File: config.mk
export PLATFORM = ihp-sg13g2
export DESIGN_NAME = imm_extend_pipe
export DESIGN_NICKNAME = d
export VERILOG_FILES = /design/src/rtl/imm_extend_pipe.sv
export SDC_FILE = /design/constraint.sdc
export NUM_CORES = 1
export LEC_CHECK = 0
export BUFFER_PORTS_ARGS = -buffer_cell sg13g2_buf_2
export CORE_MARGIN = 35
export CORE_UTILIZATION = 50
export CTS_BUF_LIST = sg13g2_buf_8 sg13g2_buf_16
export CTS_CLUSTER_SIZE = 7
export DETAILED_ROUTE_END_ITERATION = 8
export PLACE_DENSITY = 0.8
export RECOVER_POWER = 50
export SLEW_MARGIN = 20
export SYNTH_ARGS = -nofsm -noshare
export SYNTH_HDL_FRONTEND = slang
export SYNTH_SLANG_ARGS = --single-unit
File: constraint.sdc
create_clock -name clk -period 1.3 [get_ports clk]
set_input_delay 0.065 -clock clk [delete_from_list [all_inputs] [get_ports clk]]
set_output_delay 0.065 -clock clk [all_outputs]
set_load 0.02 [all_outputs]
File: src/rtl/imm_extend_pipe.sv
// ---------------------------------------------------------------------------
// imm_extend_pipe
//   Immediate-extension unit with a 2-entry output FIFO. The extension mode
//   selects how the instruction fields are widened to DATA_W bits. The result,
//   the caller's tag and an illegal-mode flag are computed combinationally at
//   the input and stored in a small skid FIFO. There is no combinational path
//   from the input side to the output side.
//
// Parameters
//   DATA_W      output immediate width (32 or greater)
//   TAG_W       sideband tag width
//
// Ports
//   clk         clock, rising edge
//   resetn      synchronous active-low reset
//   in_valid    request present
//   in_ready    request accepted this cycle when in_valid is also 1
//   ext_sel     extension mode
//                 000 sext(imm16)
//                 001 zext(imm16)
//                 010 zext(shamt)
//                 011 LUI
//                 100 branch offset
//                 101 jump target
//                 11x illegal
//   shamt       shift amount field
//   imm16       16-bit immediate field
//   idx26       jump instr_index field
//   in_tag      sideband carried with the operand
//   out_valid   FIFO head valid
//   out_ready   consumer accepts the head this cycle
//   out_imm     extended immediate at the FIFO head
//   out_tag     tag at the FIFO head
//   out_illegal head was produced by an illegal mode
//   flush       discard all buffered entries
// ---------------------------------------------------------------------------
module imm_extend_pipe #(
  parameter int DATA_W = 32,
  parameter int TAG_W  = 8
) (
  input  logic              clk,
  input  logic              resetn,
  input  logic              in_valid,
  output logic              in_ready,
  input  logic [2:0]        ext_sel,
  input  logic [4:0]        shamt,
  input  logic [15:0]       imm16,
  input  logic [25:0]       idx26,
  input  logic [TAG_W-1:0]  in_tag,
  output logic              out_valid,
  input  logic              out_ready,
  output logic [DATA_W-1:0] out_imm,
  output logic [TAG_W-1:0]  out_tag,
  output logic              out_illegal,
  input  logic              flush
);

  // Sized casts of signed operands sign-extend; casts of unsigned operands
  // zero-extend.
  function automatic logic signed [DATA_W-1:0] extend_imm(
    input logic [2:0]  sel,
    input logic [4:0]  sh,
    input logic [15:0] imm,
    input logic [25:0] idx
  );
    logic signed [DATA_W-1:0] s;
    s = DATA_W'(signed'(imm));
    case (sel)
      3'b000:  extend_imm = s;
      3'b001:  extend_imm = DATA_W'(imm);
      3'b010:  extend_imm = DATA_W'(sh);
      3'b011:  extend_imm = DATA_W'(signed'({imm, 16'h0000}));
      3'b100:  extend_imm = s <<< 2;
      3'b101:  extend_imm = DATA_W'({idx, 2'b00});
      default: extend_imm = '0;
    endcase
  endfunction

  logic signed [DATA_W-1:0] w_ext_imm;
  logic                     w_ext_ill;
  logic                     w_push;
  logic                     w_pop;
  logic [1:0]               w_count_nx;
  logic                     w_wr_nx;
  logic                     w_rd_nx;
  logic                     w_wr_hit;

  logic [1:0]               r_count;
  logic                     r_wr_ptr;
  logic                     r_rd_ptr;
  logic signed [DATA_W-1:0] r_imm [2];
  logic [TAG_W-1:0]         r_tag [2];
  logic                     r_ill [2];
  logic signed [DATA_W-1:0] r_out_imm;
  logic [TAG_W-1:0]         r_out_tag;
  logic                     r_out_ill;

  assign w_ext_imm = extend_imm(ext_sel, shamt, imm16, idx26);
  assign w_ext_ill = ext_sel[2] & ext_sel[1];

  assign in_ready  = resetn & (r_count != 2'd2);
  assign out_valid = (r_count != 2'd0);
  assign w_push    = in_valid & in_ready;
  assign w_pop     = out_valid & out_ready;

  always_comb begin
    w_count_nx = r_count;
    w_wr_nx    = r_wr_ptr;
    w_rd_nx    = r_rd_ptr;
    if (flush) begin
      w_count_nx = 2'd0;
      w_wr_nx    = 1'b0;
      w_rd_nx    = 1'b0;
    end else begin
      if (w_push) w_wr_nx = ~r_wr_ptr;
      if (w_pop)  w_rd_nx = ~r_rd_ptr;
      w_count_nx = r_count + 2'(w_push) - 2'(w_pop);
    end
  end

  // The head after this edge is the entry being written right now when the
  // write slot and the next read slot coincide (push into empty, or push+pop
  // at count 1).
  assign w_wr_hit = w_push & (r_wr_ptr == w_rd_nx);

  // ---- FIFO storage and registered head ----
  // The head copy is reloaded only while the FIFO stays non-empty, so the
  // outputs keep their last values once it drains or is flushed.
  always_ff @(posedge clk) begin
    if (!resetn) begin
      r_count   <= 2'd0;
      r_wr_ptr  <= 1'b0;
      r_rd_ptr  <= 1'b0;
      r_imm[0]  <= '0;
      r_imm[1]  <= '0;
      r_tag[0]  <= '0;
      r_tag[1]  <= '0;
      r_ill[0]  <= 1'b0;
      r_ill[1]  <= 1'b0;
      r_out_imm <= '0;
      r_out_tag <= '0;
      r_out_ill <= 1'b0;
    end else begin
      r_count  <= w_count_nx;
      r_wr_ptr <= w_wr_nx;
      r_rd_ptr <= w_rd_nx;
      if (w_push && !flush) begin
        r_imm[r_wr_ptr] <= w_ext_imm;
        r_tag[r_wr_ptr] <= in_tag;
        r_ill[r_wr_ptr] <= w_ext_ill;
      end
      if (!flush && (w_count_nx != 2'd0)) begin
        if (w_wr_hit) begin
          r_out_imm <= w_ext_imm;
          r_out_tag <= in_tag;
          r_out_ill <= w_ext_ill;
        end else begin
          r_out_imm <= r_imm[w_rd_nx];
          r_out_tag <= r_tag[w_rd_nx];
          r_out_ill <= r_ill[w_rd_nx];
        end
      end
    end
  end

  assign out_imm     = r_out_imm;
  assign out_tag     = r_out_tag;
  assign out_illegal = r_out_ill;

endmodule

# After elaboration in Yosys (flattened, before gate mapping)
# Memories as Yosys holds them, arrays and structs flattened. A register that Yosys moved wholly into a read port is not among the register bits.
# Cells that the tools add are included.
classes:
  mux: 17
  addsub: 2
  bitwise_logic: 7
  eq_ne: 6
  reduce_logical: 13
ops:
  columns: ["operator", "n"]
  rows:
  - ["case mux 32 bit (6 select lines)", 1]
  - ["2-to-1 mux 32 bit", 1]
  - ["OR reduction 32 bit", 1]
  - ["2-to-1 mux 1 bit", 13]
  - ["2-to-1 mux 8 bit", 1]
  - ["OR reduction 8 bit", 1]
  - ["== test 3 x 2 -> 1 bit, second input constant", 2]
  - ["== test 3 bit, second input constant", 2]
  - ["bitwise AND 1 bit", 4]
  - ["logical NOT 1 bit", 4]
  - ["nonzero test 2 bit", 2]
  - ["== test 3 x 1 -> 1 bit, second input constant", 1]
  - ["logical NOT 3 bit", 1]
  - ["inverter 1 bit", 3]
  - ["adder 2 x 1 -> 2 bit", 1]
  - ["logical AND 1 bit", 2]
  - ["2-to-1 mux 2 bit", 1]
  - ["!= test 2 bit, second input constant", 1]
  - ["OR reduction 2 bit", 1]
  - ["subtractor 2 x 1 -> 2 bit", 1]
  - ["OR reduction 1 bit", 1]
totals:
  n_memories: 3
  register_bits: 4
  ram_bits: 82
  input_bits: 63
memory_table:
  columns: ["name", "words", "width", "read_ports", "rd_ports_with_merged_regs", "write_ports", "line", "text"]
  rows:
  - ["r_imm", 2, 32, 1, 1, 2, "91", "logic signed [DATA_W-1:0] r_imm [2];"]
  - ["r_tag", 2, 8, 1, 1, 2, "92", "logic [TAG_W-1:0] r_tag [2];"]
  - ["r_ill", 2, 1, 1, 1, 2, "93", "logic r_ill [2];"]

# Depth between registers and ports, before layout
# Gate-level depths: netlist (run 1).
logic_depth:
  ltp_word: 9
  depth_mapped: 9
  mapped_depth_nobuf: 5

# Worst setup path before layout (run 1)
# OpenSTA, ideal clock, no wires.
synth_timing:
  path_kind: "register -> register"
  start: "register r_count[1]"
  end: "register r_out_imm[27] (netlist: out_imm[27]) (read register of r_imm)"
  path_slack_ns: 0.022
  stages_incl_launch_ff: 10
  t_arrival_ns: 1.162
  path_cell_list: "dfrbpq_1 > buf_8 > o21ai_1 > xnor2_1 > buf_2 > and4_1 > buf_8 > buf_16 > nor2b_2 > or3_1"
synth_between:
  elab_chain_len: 8
synth_rtl:
  columns: ["element", "line", "text"]
  rows:
  - ["start: declaration", "88", "logic [1:0] r_count;"]
  - ["start signal: assignment", "144", "r_count <= w_count_nx;"]
  - ["!= test 2 bit", "101", "assign in_ready = resetn & (r_count != 2'd2);"]
  - ["bitwise AND 1 bit", "101", null]
  - ["bitwise AND 1 bit", "103", "assign w_push = in_valid & in_ready;"]
  - ["adder 2 x 1 -> 2 bit", "117", "w_count_nx = r_count + 2'(w_push) - 2'(w_pop);"]
  - ["subtractor 2 x 1 -> 2 bit", "117", null]
  - ["2-to-1 mux 2 bit", "110", "if (flush) begin"]
  - ["nonzero test 2 bit", "152", "if (!flush && (w_count_nx != 2'd0)) begin"]
  - ["logical AND 1 bit", "152", null]
  - ["end: declaration", "94", "logic signed [DATA_W-1:0] r_out_imm;"]
# Several ways; a longest one is shown, not always the timed one.
# A chain may end at the register's enable or synchronous reset.

# Worst setup path in the final report (run 1)
layout_timing:
  start: "register r_count[1]"
  end: "register r_out_imm[31] (netlist: out_imm[31]) (read register of r_imm)"
# The elaborated chain is that of the path after synthesis.

==> results of run 1 <==
==> synthesized netlist by cell type (all sizes together) <==
cell / count
nand3: 136
dfrbpq: 127
o21ai: 103
buf: 89
nand2: 65
a221oi: 42
a22oi: 40
nor2b: 31
nand2b: 29
and2: 22
mux2: 19
nor2: 18
or3: 18
a21oi: 16
inv: 12
or2: 5
and4: 3
xnor2: 3
a21o: 2
xor2: 2
nand3b: 1
nor3: 1
tiehi: 1
==> worst paths after layout <==
| kind | start | to | depth (start not counted) |
|---|---|---|---|
| worst min-delay path | imm16[5] | r_imm[1][21]$_SDFFCE_PN0P_ | 3 |
| worst max-delay path | r_count[1]$_SDFF_PN0_ | out_imm[31]$_SDFFE_PN0P_ | 8 |
| worst max register to register | r_count[1]$_SDFF_PN0_ | out_imm[31]$_SDFFE_PN0P_ | 8 |
| worst min register to register | r_imm[1][16]$_SDFFCE_PN0P_ | r_imm[1][16]$_SDFFCE_PN0P_ | 2 |
==> logic make-up after synthesis <==
group / after synthesis
compound gates: 203
xor+xnor: 5
buf+inv: 101
flops: 127
mux: 19
other cells: 1
simple gates: 329
==> cell type report <==
| cell class | count | share of cell area (%) |
|---|---|---|
| Tie cell | 127 | 5.350 |
| Clock buffer | 49 | 8.731 |
| Timing Repair Buffer | 267 | 17.07 |
| Clock inverter | 1 | 0.03160 |
| Sequential cell | 127 | 36.13 |
| Inverter | 12 | 0.3897 |
| Multi-Input combinational cell | 556 | 32.29 |
==> through the flow <==
step	hold slack (ns)	utilization [%]	std cells
CTS	0.02201	68.79	1129
global route	0.03680	69.97	1139
floorplan	0.1842	-	911
finish	0.03591	69.97	1139
detailed placement	0.2736	60.56	1058
global placement	0.2687	60.53	1057
==> state kept, by name, summed over array words and instances (netlist names) <==
name         flops
out_tag          8
r_imm           64
r_wr_ptr         1
out_illegal      1
r_rd_ptr         1
r_tag           16
r_ill            2
r_count          2
out_imm         32
==> repair_timing <==
item	in CTS	in global routing
hold buffers	12	0
setup buffers	9	11
setup endpoints to repair	114	102
resized for setup	40	33
endpoints found under the hold margin	29	0
gates cloned	0	0
pin swaps	32	25
==> power groups by stage <==
stage	clock [µW]	sequential, µW	combinational, µW
detailed placement	0	5490	707
floorplan	0	5490	412
CTS	5150	5450	779
finish	5140	5450	825
global placement	0	5480	698
global route	5360	5450	894
==> metal layers <==
metal   global-route usage (%)  wire [µm]
Metal4                  0.3805       2398
Metal5                       0         31
Metal2                   21.23      17030
Metal3                   12.37      14010
==> tightest hold or removal path, stage by stage <==
cell     delay, ns
buf_2         0.07
a22oi_1       0.15
o21ai_1       0.08
==> summary.md, run 1 <==
| Metric | Value |
|---|---|
| Outcome | complete, but fails checks |
| Failing checks | fanout limit, setup timing |
| Gpl congestion | around 0.52 |
| Chip width | roughly 230 µm |
| Relative slew margins | between 80% and 90% |
| Startpoint Class | flop |
| Setup WS post-layout | -0.04974 ns |
| Commonest non-fill, non-tap cells in the layout | nand3_1, tiehi, dfrbpq_1, buf_1, o21ai_1 |
| CTS tree | done |
| Gate power share | 7.2% |
| Crit-path slowest cell | dfrbpq_2 |
| Pins over their fanout limit | 1 |
| DP Worst Slack | -0.1518 ns |
| Fmax | 0.7409 GHz |
| FF+latch area | 0.006225 mm² |
| Xor/xnor share of the synthesized area | less than 1% |
| Sequential share of power | between 40 and 50% |
| Clk pwr share | about 45% |
| Crit path max fanout | 7 |
| Drt drc | 0 |
| Total clock buffers created by CTS | 49 |
| Synth area leaders | dfrbpq_1, nand3_1, o21ai_1, a221oi_1, nand2_1 |
| Crit share post-route | 103.8% |
| Multi-input gate area | 0.005563 mm² |
| Clock sinks | 127 |
| Data arrival, critical path | between 1.5 and 2 ns |
| Crit path kind | reg2reg |
| Switching power | 2024 µW |
| Critical-path cell list | o21ai_1, buf_2, xor2_1, buf_8, buf_16, o21ai_1, a221oi_1, nand2b_1 |
| Int Power | 9389 µW |
| Largest area contributor in the netlist | dfrbpq_1 |
| Port-buffer cells | roughly 110 |
| Peak VDD IR | roughly 0.013 V |
| Clock Path Buffers | 3 |
| Area after DPL | approximately 0.015 mm² |
| Clock skew | 0.01301 ns |
| Layout overhead on the synthesized area | 35.93% |
| Top-area cell type share of the netlist area | roughly half |
| Largest family of logic cells by synthesized area | simple AND/OR/NAND/NOR gates |
| Final ANT Viol Nets | 0 |
| Std cell rows | slightly above 40 |
| Power Dens Cells | 662.5 mW/mm² |
| Via/cell ratio | roughly 6.2 |
| Distinct cells, synth | 29 |
| Clk slew on worst S/H paths | about 0.02 ns |
| # nets final | approximately 1200 |
| DR vias | between 7000 and 8000 |
| DRT iter0 DRCs | slightly above 600 |
| Max_cap viols | 0 |
| Hpwl dp | about 24 mm |
| Number of global-route vias before repair | between 6000 and 7000 |
| Leak | around 0.6 µW |
| Net Sw Frac | approximately 18% |
| Post-synthesis simple-gate area fraction | roughly a quarter |
| Top delay family on crit path | buffers and inverters |
| Max stage delay on crit path | ~0.19 ns |
| Count of final setup violators | 24 |
| Initial Utilization | between 50% and 60% |
| Overall die height | about 230 µm |
| Largest net degree at the start of global routing | 17 |
| Htree depth | 5 |
| Actual slew at the worst max-slew pin | between 0.4 and 0.5 ns |
| Min-Delay Path Class | in2reg |
| Seq/Total Area, Yosys | a little under 50% |
| DIE AREA | between 0.05 and 0.06 mm² |
| Fill cells | about 1100 |
| I/O pins | roughly 110 |
| Synthesized instance count | between 700 and 800 |
| Mux cell area share after synthesis | approximately 2.7% |
| Worst path bufs/invs | 3 |
| Tapcells | 0 |
| First-pass GRT wire length | about 49 mm |
| Total track usage | between 8 and 9% |
| Commonest non-fill, non-tap cell in the layout | nand3_1 |
| Unrepaired setup endpoints after global routing | true |
| Area fraction in compound gates after synthesis | 16.96% |
| Routed WL | roughly 33 mm |
| Post-route cell area | between 0.015 and 0.02 mm² |
| CP Data Required Time | between 1.5 and 2 ns |
| Setup TNS | -0.6644 ns |
| Drt first pass iters | 5 |
| Critical path endpoint category | flop |
| Final hold vios | 0 |
| Core area | 0.02462 mm² |
| GR Overflow Total | 0 |
| Most common cell on crit path | o21ai_1 |
| Synthesis Warnings | 1 |
| Post-DR wirelength/cell | ~29 µm |
| Post-synthesis cell area | roughly 0.013 mm² |
| Power Total | between 10000 and 15000 µW |
| Flops & latches, synth | 127 |
| Layout cell share with drive strength beyond 1 | 18.26% |
| Clk Latency, worst-skew pair | 0.38 ns |
| Antenna Cells | 0 |
| Mean Syn Cell Area | 16.14 µm² |
| Post-route minimum period | around 1.3 ns |
| R2r setup slk | -0.05 ns |
| Root Buffer | buf_8 |
| Slew Limit Fails | 0 |
| Antenna violations before repair | 0 |
Note: power is estimated with default switching activity, not from simulation.
==> run 2, diff against run 1 <==
--- a/config.mk
+++ b/config.mk
@@ -13,3 +13,3 @@
 export DETAILED_ROUTE_END_ITERATION = 8
-export PLACE_DENSITY = 0.8
+export PLACE_DENSITY = 0.75
 export RECOVER_POWER = 50
--- a/constraint.sdc
+++ b/constraint.sdc
@@ -3,2 +3,2 @@
 set_output_delay 0.065 -clock clk [all_outputs]
-set_load 0.02 [all_outputs]
+set_load 0.05 [all_outputs]
==> summary.md, run 2 (same netlist as run 1, synthesis figures left out) <==
| Metric | Value |
|---|---|
| Leak | 0.5977 µW (was 0.6028 µW) |
| Gpl congestion | 0.5253 (was 0.5215) |
| Global Route Metal3 Usage | 13.07% (was 12.37%) |
| Worst path bufs/invs | 4 (was 3) |
| DP Worst Slack | -0.1272 ns (was -0.1518 ns) |
| Htree depth | 5 (unchanged) |
| Clk Latency, worst-skew pair | 0.37 ns (was 0.38 ns) |
| Data arrival, critical path | 1.64 ns (was 1.59 ns) |
| Routed WL | 32.37 mm (was 33.46 mm) |
| Via/cell ratio | 6.129 (was 6.210) |
| Fmax | 0.7209 GHz (was 0.7409 GHz) |
| Final ANT Viol Nets | 0 (unchanged) |
| Setup WS post-layout | -0.08711 ns (was -0.04974 ns) |
| Drt drc | 0 (unchanged) |
| CP Data Required Time | 1.55 ns (was 1.54 ns) |
| Antenna violations before repair | 0 (unchanged) |
| DRT iter0 DRCs | 476 (was 619) |
| Top delay family on crit path | compound AO/OA/AOI/OAI gates (was buffers and inverters) |
| Hpwl dp | 24.70 mm (was 24.34 mm) |
| Clock sinks | 127 (unchanged) |
| Non-filler cells, final | 1143 (was 1139) |
| Root Buffer | buf_8 (unchanged) |
| Slew Limit Fails | 0 (unchanged) |
| Startpoint Class | flop (unchanged) |
| Count of final setup violators | 37 (was 24) |
| Drt first pass iters | 5 (unchanged) |
| Largest net degree at the start of global routing | 17 (unchanged) |
| Clk slew on worst S/H paths | 0.02 ns (about the same) |
| Tapcells | 0 (unchanged) |
| GR Layer Usage Metal2 | 19.90% (was 21.23%) |
| Total track usage | 8.079% (was 8.257%) |
| Chip width | 229.2 µm (unchanged) |
| Layout overhead on the synthesized area | 35.50% (was 35.93%) |
| Actual slew at the worst max-slew pin | 0.2853 ns (was 0.4021 ns) |
| Number of global-route vias before repair | 7065 (was 6849) |
| Initial Utilization | 51.47% (unchanged) |
| Pins over their fanout limit | 1 (unchanged) |
| Crit share post-route | 106.7% (was 103.8%) |
| Power Dens Cells | 665.0 mW/mm² (was 662.5 mW/mm²) |
| Final hold vios | 0 (unchanged) |
| Top Usage Layer GRT | Metal2 (unchanged) |
| Crit path max fanout | 8 (was 7) |
| Post-DR wirelength/cell | 28.32 µm (was 29.38 µm) |
| Std cell rows | 41 (unchanged) |
| Min-Delay Path Class | in2reg (unchanged) |
| I/O pins | 106 (unchanged) |
| Commonest non-fill, non-tap cells in the layout | nand3_1, dfrbpq_1, tiehi, buf_1, o21ai_1 (was nand3_1, tiehi, dfrbpq_1, buf_1, o21ai_1) |
| Largest register by flop count | r_imm (unchanged) |
| Antenna Cells | 0 (unchanged) |
| Total clock buffers created by CTS | 49 (unchanged) |
| Largest register FFs | 64 (unchanged) |
| Unrepaired setup endpoints after global routing | true (unchanged) |
| Crit path kind | reg2reg (unchanged) |
| Clock skew | 0.004951 ns (was 0.01301 ns) |
| Metal4 Use GR | 0.03309% (was 0.3805%) |
| Outcome | complete, but fails checks (unchanged) |
| Final Core Density | 69.74% (was 69.97%) |
| Max_cap viols | 0 (unchanged) |
| Layout cell share with drive strength beyond 1 | 18.64% (was 18.26%) |
| First-pass GRT wire length | 48.76 mm (was 48.97 mm) |
| DIE AREA | 0.05253 mm² (unchanged) |
| Max stage delay on crit path | 0.18 ns (was 0.19 ns) |
| DR vias | 7005 (was 7073) |
| Post-route minimum period | 1.387 ns (was 1.350 ns) |
| Core area | 0.02462 mm² (unchanged) |
| Crit-path slowest cell | dfrbpq_1 (was dfrbpq_2) |
| Overall die height | 229.2 µm (unchanged) |
| Peak VDD IR | 0.008442 V (was 0.01254 V) |
| Placed Cells | 1062 (was 1058) |
| Relative slew margins | 88.62% (was 83.96%) |
| # nets final | 1207 (was 1203) |
| Hold slack | 0.06491 ns (was 0.03591 ns) |
| Clock Path Buffers | 3 (unchanged) |
| GR Overflow Total | 0 (unchanged) |
| Critical path endpoint category | flop (unchanged) |
| Critical-path cell list | o21ai_1, buf_1, xor2_1, buf_8, buf_8, buf_2, o21ai_1, a221oi_1, nand2b_1 (was o21ai_1, buf_2, xor2_1, buf_8, buf_16, o21ai_1, a221oi_1, nand2b_1) |
| Port-buffer cells | 105 (unchanged) |
| Failing checks | fanout limit, setup timing (unchanged) |
| Commonest non-fill, non-tap cell in the layout | nand3_1 (unchanged) |
| CTS tree | done (unchanged) |
-- run 2: cell count changes in the layout (fill, tap and decap cells not counted), sizes merged --
cell and change:
buf +4
-- run 2: worst paths after layout --
kind	endpoint	from	slack, ns	depth (start not counted)
max	out_imm[12]$_SDFFE_PN0P_	r_count[0]$_SDFF_PN0_	-0.09	9
min	r_imm[0][20]$_SDFFCE_PN0P_	imm16[4]	0.06	3
max reg2reg	out_imm[12]$_SDFFE_PN0P_	r_count[0]$_SDFF_PN0_	-0.09	9
min reg2reg	r_imm[1][1]$_SDFFCE_PN0P_	r_imm[1][1]$_SDFFCE_PN0P_	0.29	2
-- run 2: through the flow --
step / area (µm²) / total power, µW / TNS [ns]
after floorplan: 13590 / 5936 / 0
after global placement: 15180 / 6260 / -3.046
after global routing: 17170 / 11710 / -5.889
after detailed placement: 15180 / 6270 / -6.278
after CTS: 17100 / 11420 / -0.5093
final: 17170 / 11420 / -1.631
-- run 2: tightest hold or removal path: stages --
cell	delay, ns
buf_2	0.08
a22oi_1	0.16
o21ai_1	0.08
-- run 2: power breakdown --
group | switching (µW) | internal, µW | total (µW)
registers | 30.8 | 5410 | 5440
logic | 526 | 342 | 869
clock network | 1470 | 3640 | 5110
total | 2020 | 9400 | 11400
-- run 2: routing by layer --
layer / share of wire (%) / vias up / wire (µm)
Metal5: 0.27 / - / 88
Metal1: - / 3500 / -
Metal3: 44 / 260 / 14220
Metal2: 51 / 3236 / 16600
Metal4: 4.5 / 9 / 1464
-- run 2: what timing repair did --
item	4_1_cts	5_1_grt
gates resized for setup	29	15
setup buffers	11	8
hold buffers	12	0
pin swaps	20	15
endpoints found under the setup margin	111	112
hold endpoints to repair	30	0
-- run 2: final cells by class --
| class | count | area, µm² |
|---|---|---|
| Fill cell | 1157 | 7450 |
| Sequential cell | 127 | 6222 |
| Multi-Input combinational cell | 556 | 5567 |
| Timing Repair Buffer | 271 | 2887 |
| Clock buffer | 49 | 1504 |
| Tie cell | 127 | 921.7 |
| Inverter | 12 | 67.13 |
| Clock inverter | 1 | 5.443 |
==> run 3, diff against run 2 <==
PLACE_DENSITY = 0.72   (was 0.75)
clock period = 1.4 ns   (was 1.3 ns; I/O delays follow)
==> summary.md, run 3 (same netlist as run 1, synthesis figures left out) <==
| Metric | Value |
|---|---|
| Power Dens Cells | 627.5 mW/mm² (was 665.0 mW/mm²) |
| Gpl congestion | 0.5290 (was 0.5253) |
| Startpoint Class | flop (unchanged) |
| Final hold vios | 0 (unchanged) |
| Crit-path slowest cell | dfrbpq_2 (was dfrbpq_1) |
| Commonest non-fill, non-tap cells in the layout | buf_2, nand3_1, tiehi, dfrbpq_1, o21ai_1 (was nand3_1, dfrbpq_1, tiehi, buf_1, o21ai_1) |
| Clk Latency, worst-skew pair | 0.37 ns (about the same) |
| Worst path bufs/invs | 3 (was 4) |
| FF-to-FF path depth | 8 (was 9) |
| Largest register FFs | 64 (unchanged) |
| FF+latch area | 0.006225 mm² (was 0.006222 mm²) |
| Post-route minimum period | 1.414 ns (was 1.387 ns) |
| Overall die height | 229.2 µm (unchanged) |
| Drt first pass iters | 5 (unchanged) |
| Outcome | complete, but fails checks (unchanged) |
| Antenna Cells | 0 (unchanged) |
| CP endpoint | out_imm[4]$_SDFFE_PN0P_ (was out_imm[12]$_SDFFE_PN0P_) |
| Total track usage | 8.041% (was 8.079%) |
| Clock skew | 0.009860 ns (was 0.004951 ns) |
| Slew Limit Fails | 0 (unchanged) |
| Max stage delay on crit path | 0.19 ns (was 0.18 ns) |
| Commonest non-fill, non-tap cell in the layout | buf_2 (was nand3_1) |
| Drt drc | 0 (unchanged) |
| Largest register by flop count | r_imm (unchanged) |
| Number of cells on the critical path | 8 (was 9) |
| # nets final | 1191 (was 1207) |
| Crit share post-route | 101.0% (was 106.7%) |
| Layout overhead on the synthesized area | 33.13% (was 35.50%) |
| Chip width | 229.2 µm (unchanged) |
| Tapcells | 0 (unchanged) |
| Peak VDD IR | 0.01891 V (was 0.008442 V) |
| Clock Path Buffers | 3 (unchanged) |
| Fill cells | 1220 (was 1157) |
| Leak | 0.5971 µW (was 0.5977 µW) |
| Post-DR wirelength/cell | 28.43 µm (was 28.32 µm) |
| Relative slew margins | 86.73% (was 88.62%) |
| GR Overflow Total | 0 (unchanged) |
| Via/cell ratio | 6.029 (was 6.129) |
| Non-filler cells, final | 1127 (was 1143) |
| DP Worst Slack | -0.04229 ns (was -0.1272 ns) |
| Setup WS post-layout | -0.01420 ns (was -0.08711 ns) |
| Crit path kind | reg2reg (unchanged) |
| I/O pins | 106 (unchanged) |
| Data arrival, critical path | 1.67 ns (was 1.64 ns) |
| Core area | 0.02462 mm² (unchanged) |
| DRT iter0 DRCs | 464 (was 476) |
| Antenna violations before repair | 0 (unchanged) |
| Critical-path cell list | o21ai_1, buf_2, xor2_1, buf_8, buf_4, o21ai_1, a221oi_1, or3_1 (was o21ai_1, buf_1, xor2_1, buf_8, buf_8, buf_2, o21ai_1, a221oi_1, nand2b_1) |
| First-pass GRT wire length | 48.04 mm (was 48.76 mm) |
| Worst flop-to-flop path endpoint | out_imm[4]$_SDFFE_PN0P_ (was out_imm[12]$_SDFFE_PN0P_) |
| Max_cap viols | 0 (unchanged) |
| Min-Delay Path Class | in2reg (unchanged) |
| CP Data Required Time | 1.66 ns (was 1.55 ns) |
| Pins over their fanout limit | 1 (unchanged) |
| Layout cell share with drive strength beyond 1 | 20.76% (was 18.64%) |
| Number of global-route vias before repair | 6874 (was 7065) |
| Multi-input gate area | 0.005548 mm² (was 0.005567 mm²) |
| Critical path endpoint category | flop (unchanged) |
| Failing checks | fanout limit, setup timing (unchanged) |
| DR vias | 6795 (was 7005) |
| CTS tree | done (unchanged) |
| Final ANT Viol Nets | 0 (unchanged) |
| DIE AREA | 0.05253 mm² (unchanged) |
| Most common cell on crit path | o21ai_1 |
| Top delay family on crit path | buffers and inverters (was compound AO/OA/AOI/OAI gates) |
| Largest net degree at the start of global routing | 17 (unchanged) |
| Unrepaired setup endpoints after global routing | true (unchanged) |
| Hpwl dp | 24.38 mm (was 24.70 mm) |
| Routed WL | 32.05 mm (was 32.37 mm) |
| Actual slew at the worst max-slew pin | 0.3326 ns (was 0.2853 ns) |
| Crit path max fanout | 8 (unchanged) |
| Setup crit start | r_count[1]$_SDFF_PN0_ (was r_count[0]$_SDFF_PN0_) |
| Fmax | 0.7071 GHz (was 0.7209 GHz) |
| Port-buffer cells | 105 (unchanged) |
| FF-to-FF Start | r_count[1]$_SDFF_PN0_ (was r_count[0]$_SDFF_PN0_) |
| Initial Utilization | 51.47% (unchanged) |
| Clk slew on worst S/H paths | 0.02 ns (about the same) |
| Root Buffer | buf_8 (unchanged) |
| Count of final setup violators | 3 (was 37) |
| R2r setup slk | -0.01 ns (was -0.09 ns) |
| Clock sinks | 127 (unchanged) |
| Htree depth | 5 (unchanged) |
| Placed Cells | 1057 (was 1062) |
| Total clock buffers created by CTS | 49 (unchanged) |
| Std cell rows | 41 (unchanged) |
run 3: cell types whose count changed in the layout (fill, tap and decap cells not counted), moves of 4 or more:
cell	change
buf_4	-4
buf_1	-42
buf_2	+41
buf_8	-12
run 3: report_power, final:
group | switching (µW) | internal, µW
combinational | 476 | 298
clock | 1370 | 3380
sequential | 30.5 | 5030
run 3: per-layer routing:
metal	up-vias	track usage, %	wire, µm
Metal4	6	0.04963	1265
Metal1	3473	-	-
Metal3	216	12.85	14360
Metal2	3100	19.99	16380
Metal5	-	0	43
run 3: how the worst min path moves through the flow:
| stage | endpoint | cells after the start | slack (ns) | start |
|---|---|---|---|---|
| after floorplan | r_imm[0][31]$_SDFFCE_PN0P_ | 2 | 0.19 | imm16[15] |
| after global placement | r_tag[0][2]$_SDFFCE_PN0P_ | 3 | 0.27 | in_tag[2] |
| after detailed placement | r_tag[0][2]$_SDFFCE_PN0P_ | 3 | 0.28 | in_tag[2] |
| after CTS | r_imm[1][21]$_SDFFCE_PN0P_ | 3 | 0.02 | imm16[5] |
| after global routing | r_imm[1][30]$_SDFFCE_PN0P_ | 3 | 0.04 | imm16[14] |
| final | r_imm[1][21]$_SDFFCE_PN0P_ | 3 | 0.03 | imm16[5] |
run 3: worst min-delay path: stages:
cell and delay [ns]:
buf_2 0.07, a22oi_1 0.15, o21ai_1 0.08
run 3: layout make-up:
| cell class | instances | share of cell area, % |
|---|---|---|
| clock buffers | 49 | 8.915 |
| clock inverters | 1 | 0.03226 |
| inverters | 12 | 0.3979 |
| multi-input cells | 556 | 32.89 |
| flip-flops and latches | 127 | 36.90 |
| tie cells | 127 | 5.463 |
| repair buffers | 255 | 15.41 |
run 3: stage by stage:
stage	hold WS [ns]	instance area, µm²	total power [µW]	utilization [%]	TNS, ns
finish	0.02972	16870	10590	68.52	-0.03089
detailed placement	0.2781	14940	5801	60.69	-0.1316
floorplan	0.1892	13590	5512	-	0
global placement	0.2742	14930	5793	60.63	0
global route	0.04166	16870	10880	68.52	-2.752
CTS	0.01797	16690	10570	67.78	0
run 3: timing repair:
action / 4_1_cts / 5_1_grt
endpoints found under the setup margin: 28 / 61
setup buffers: 1 / 5
gates resized for setup: 0 / 26
pin swaps: 1 / 16
endpoints found under the hold margin: 31 / 0
hold buffers: 14 / 0
cloned: 0 / 0
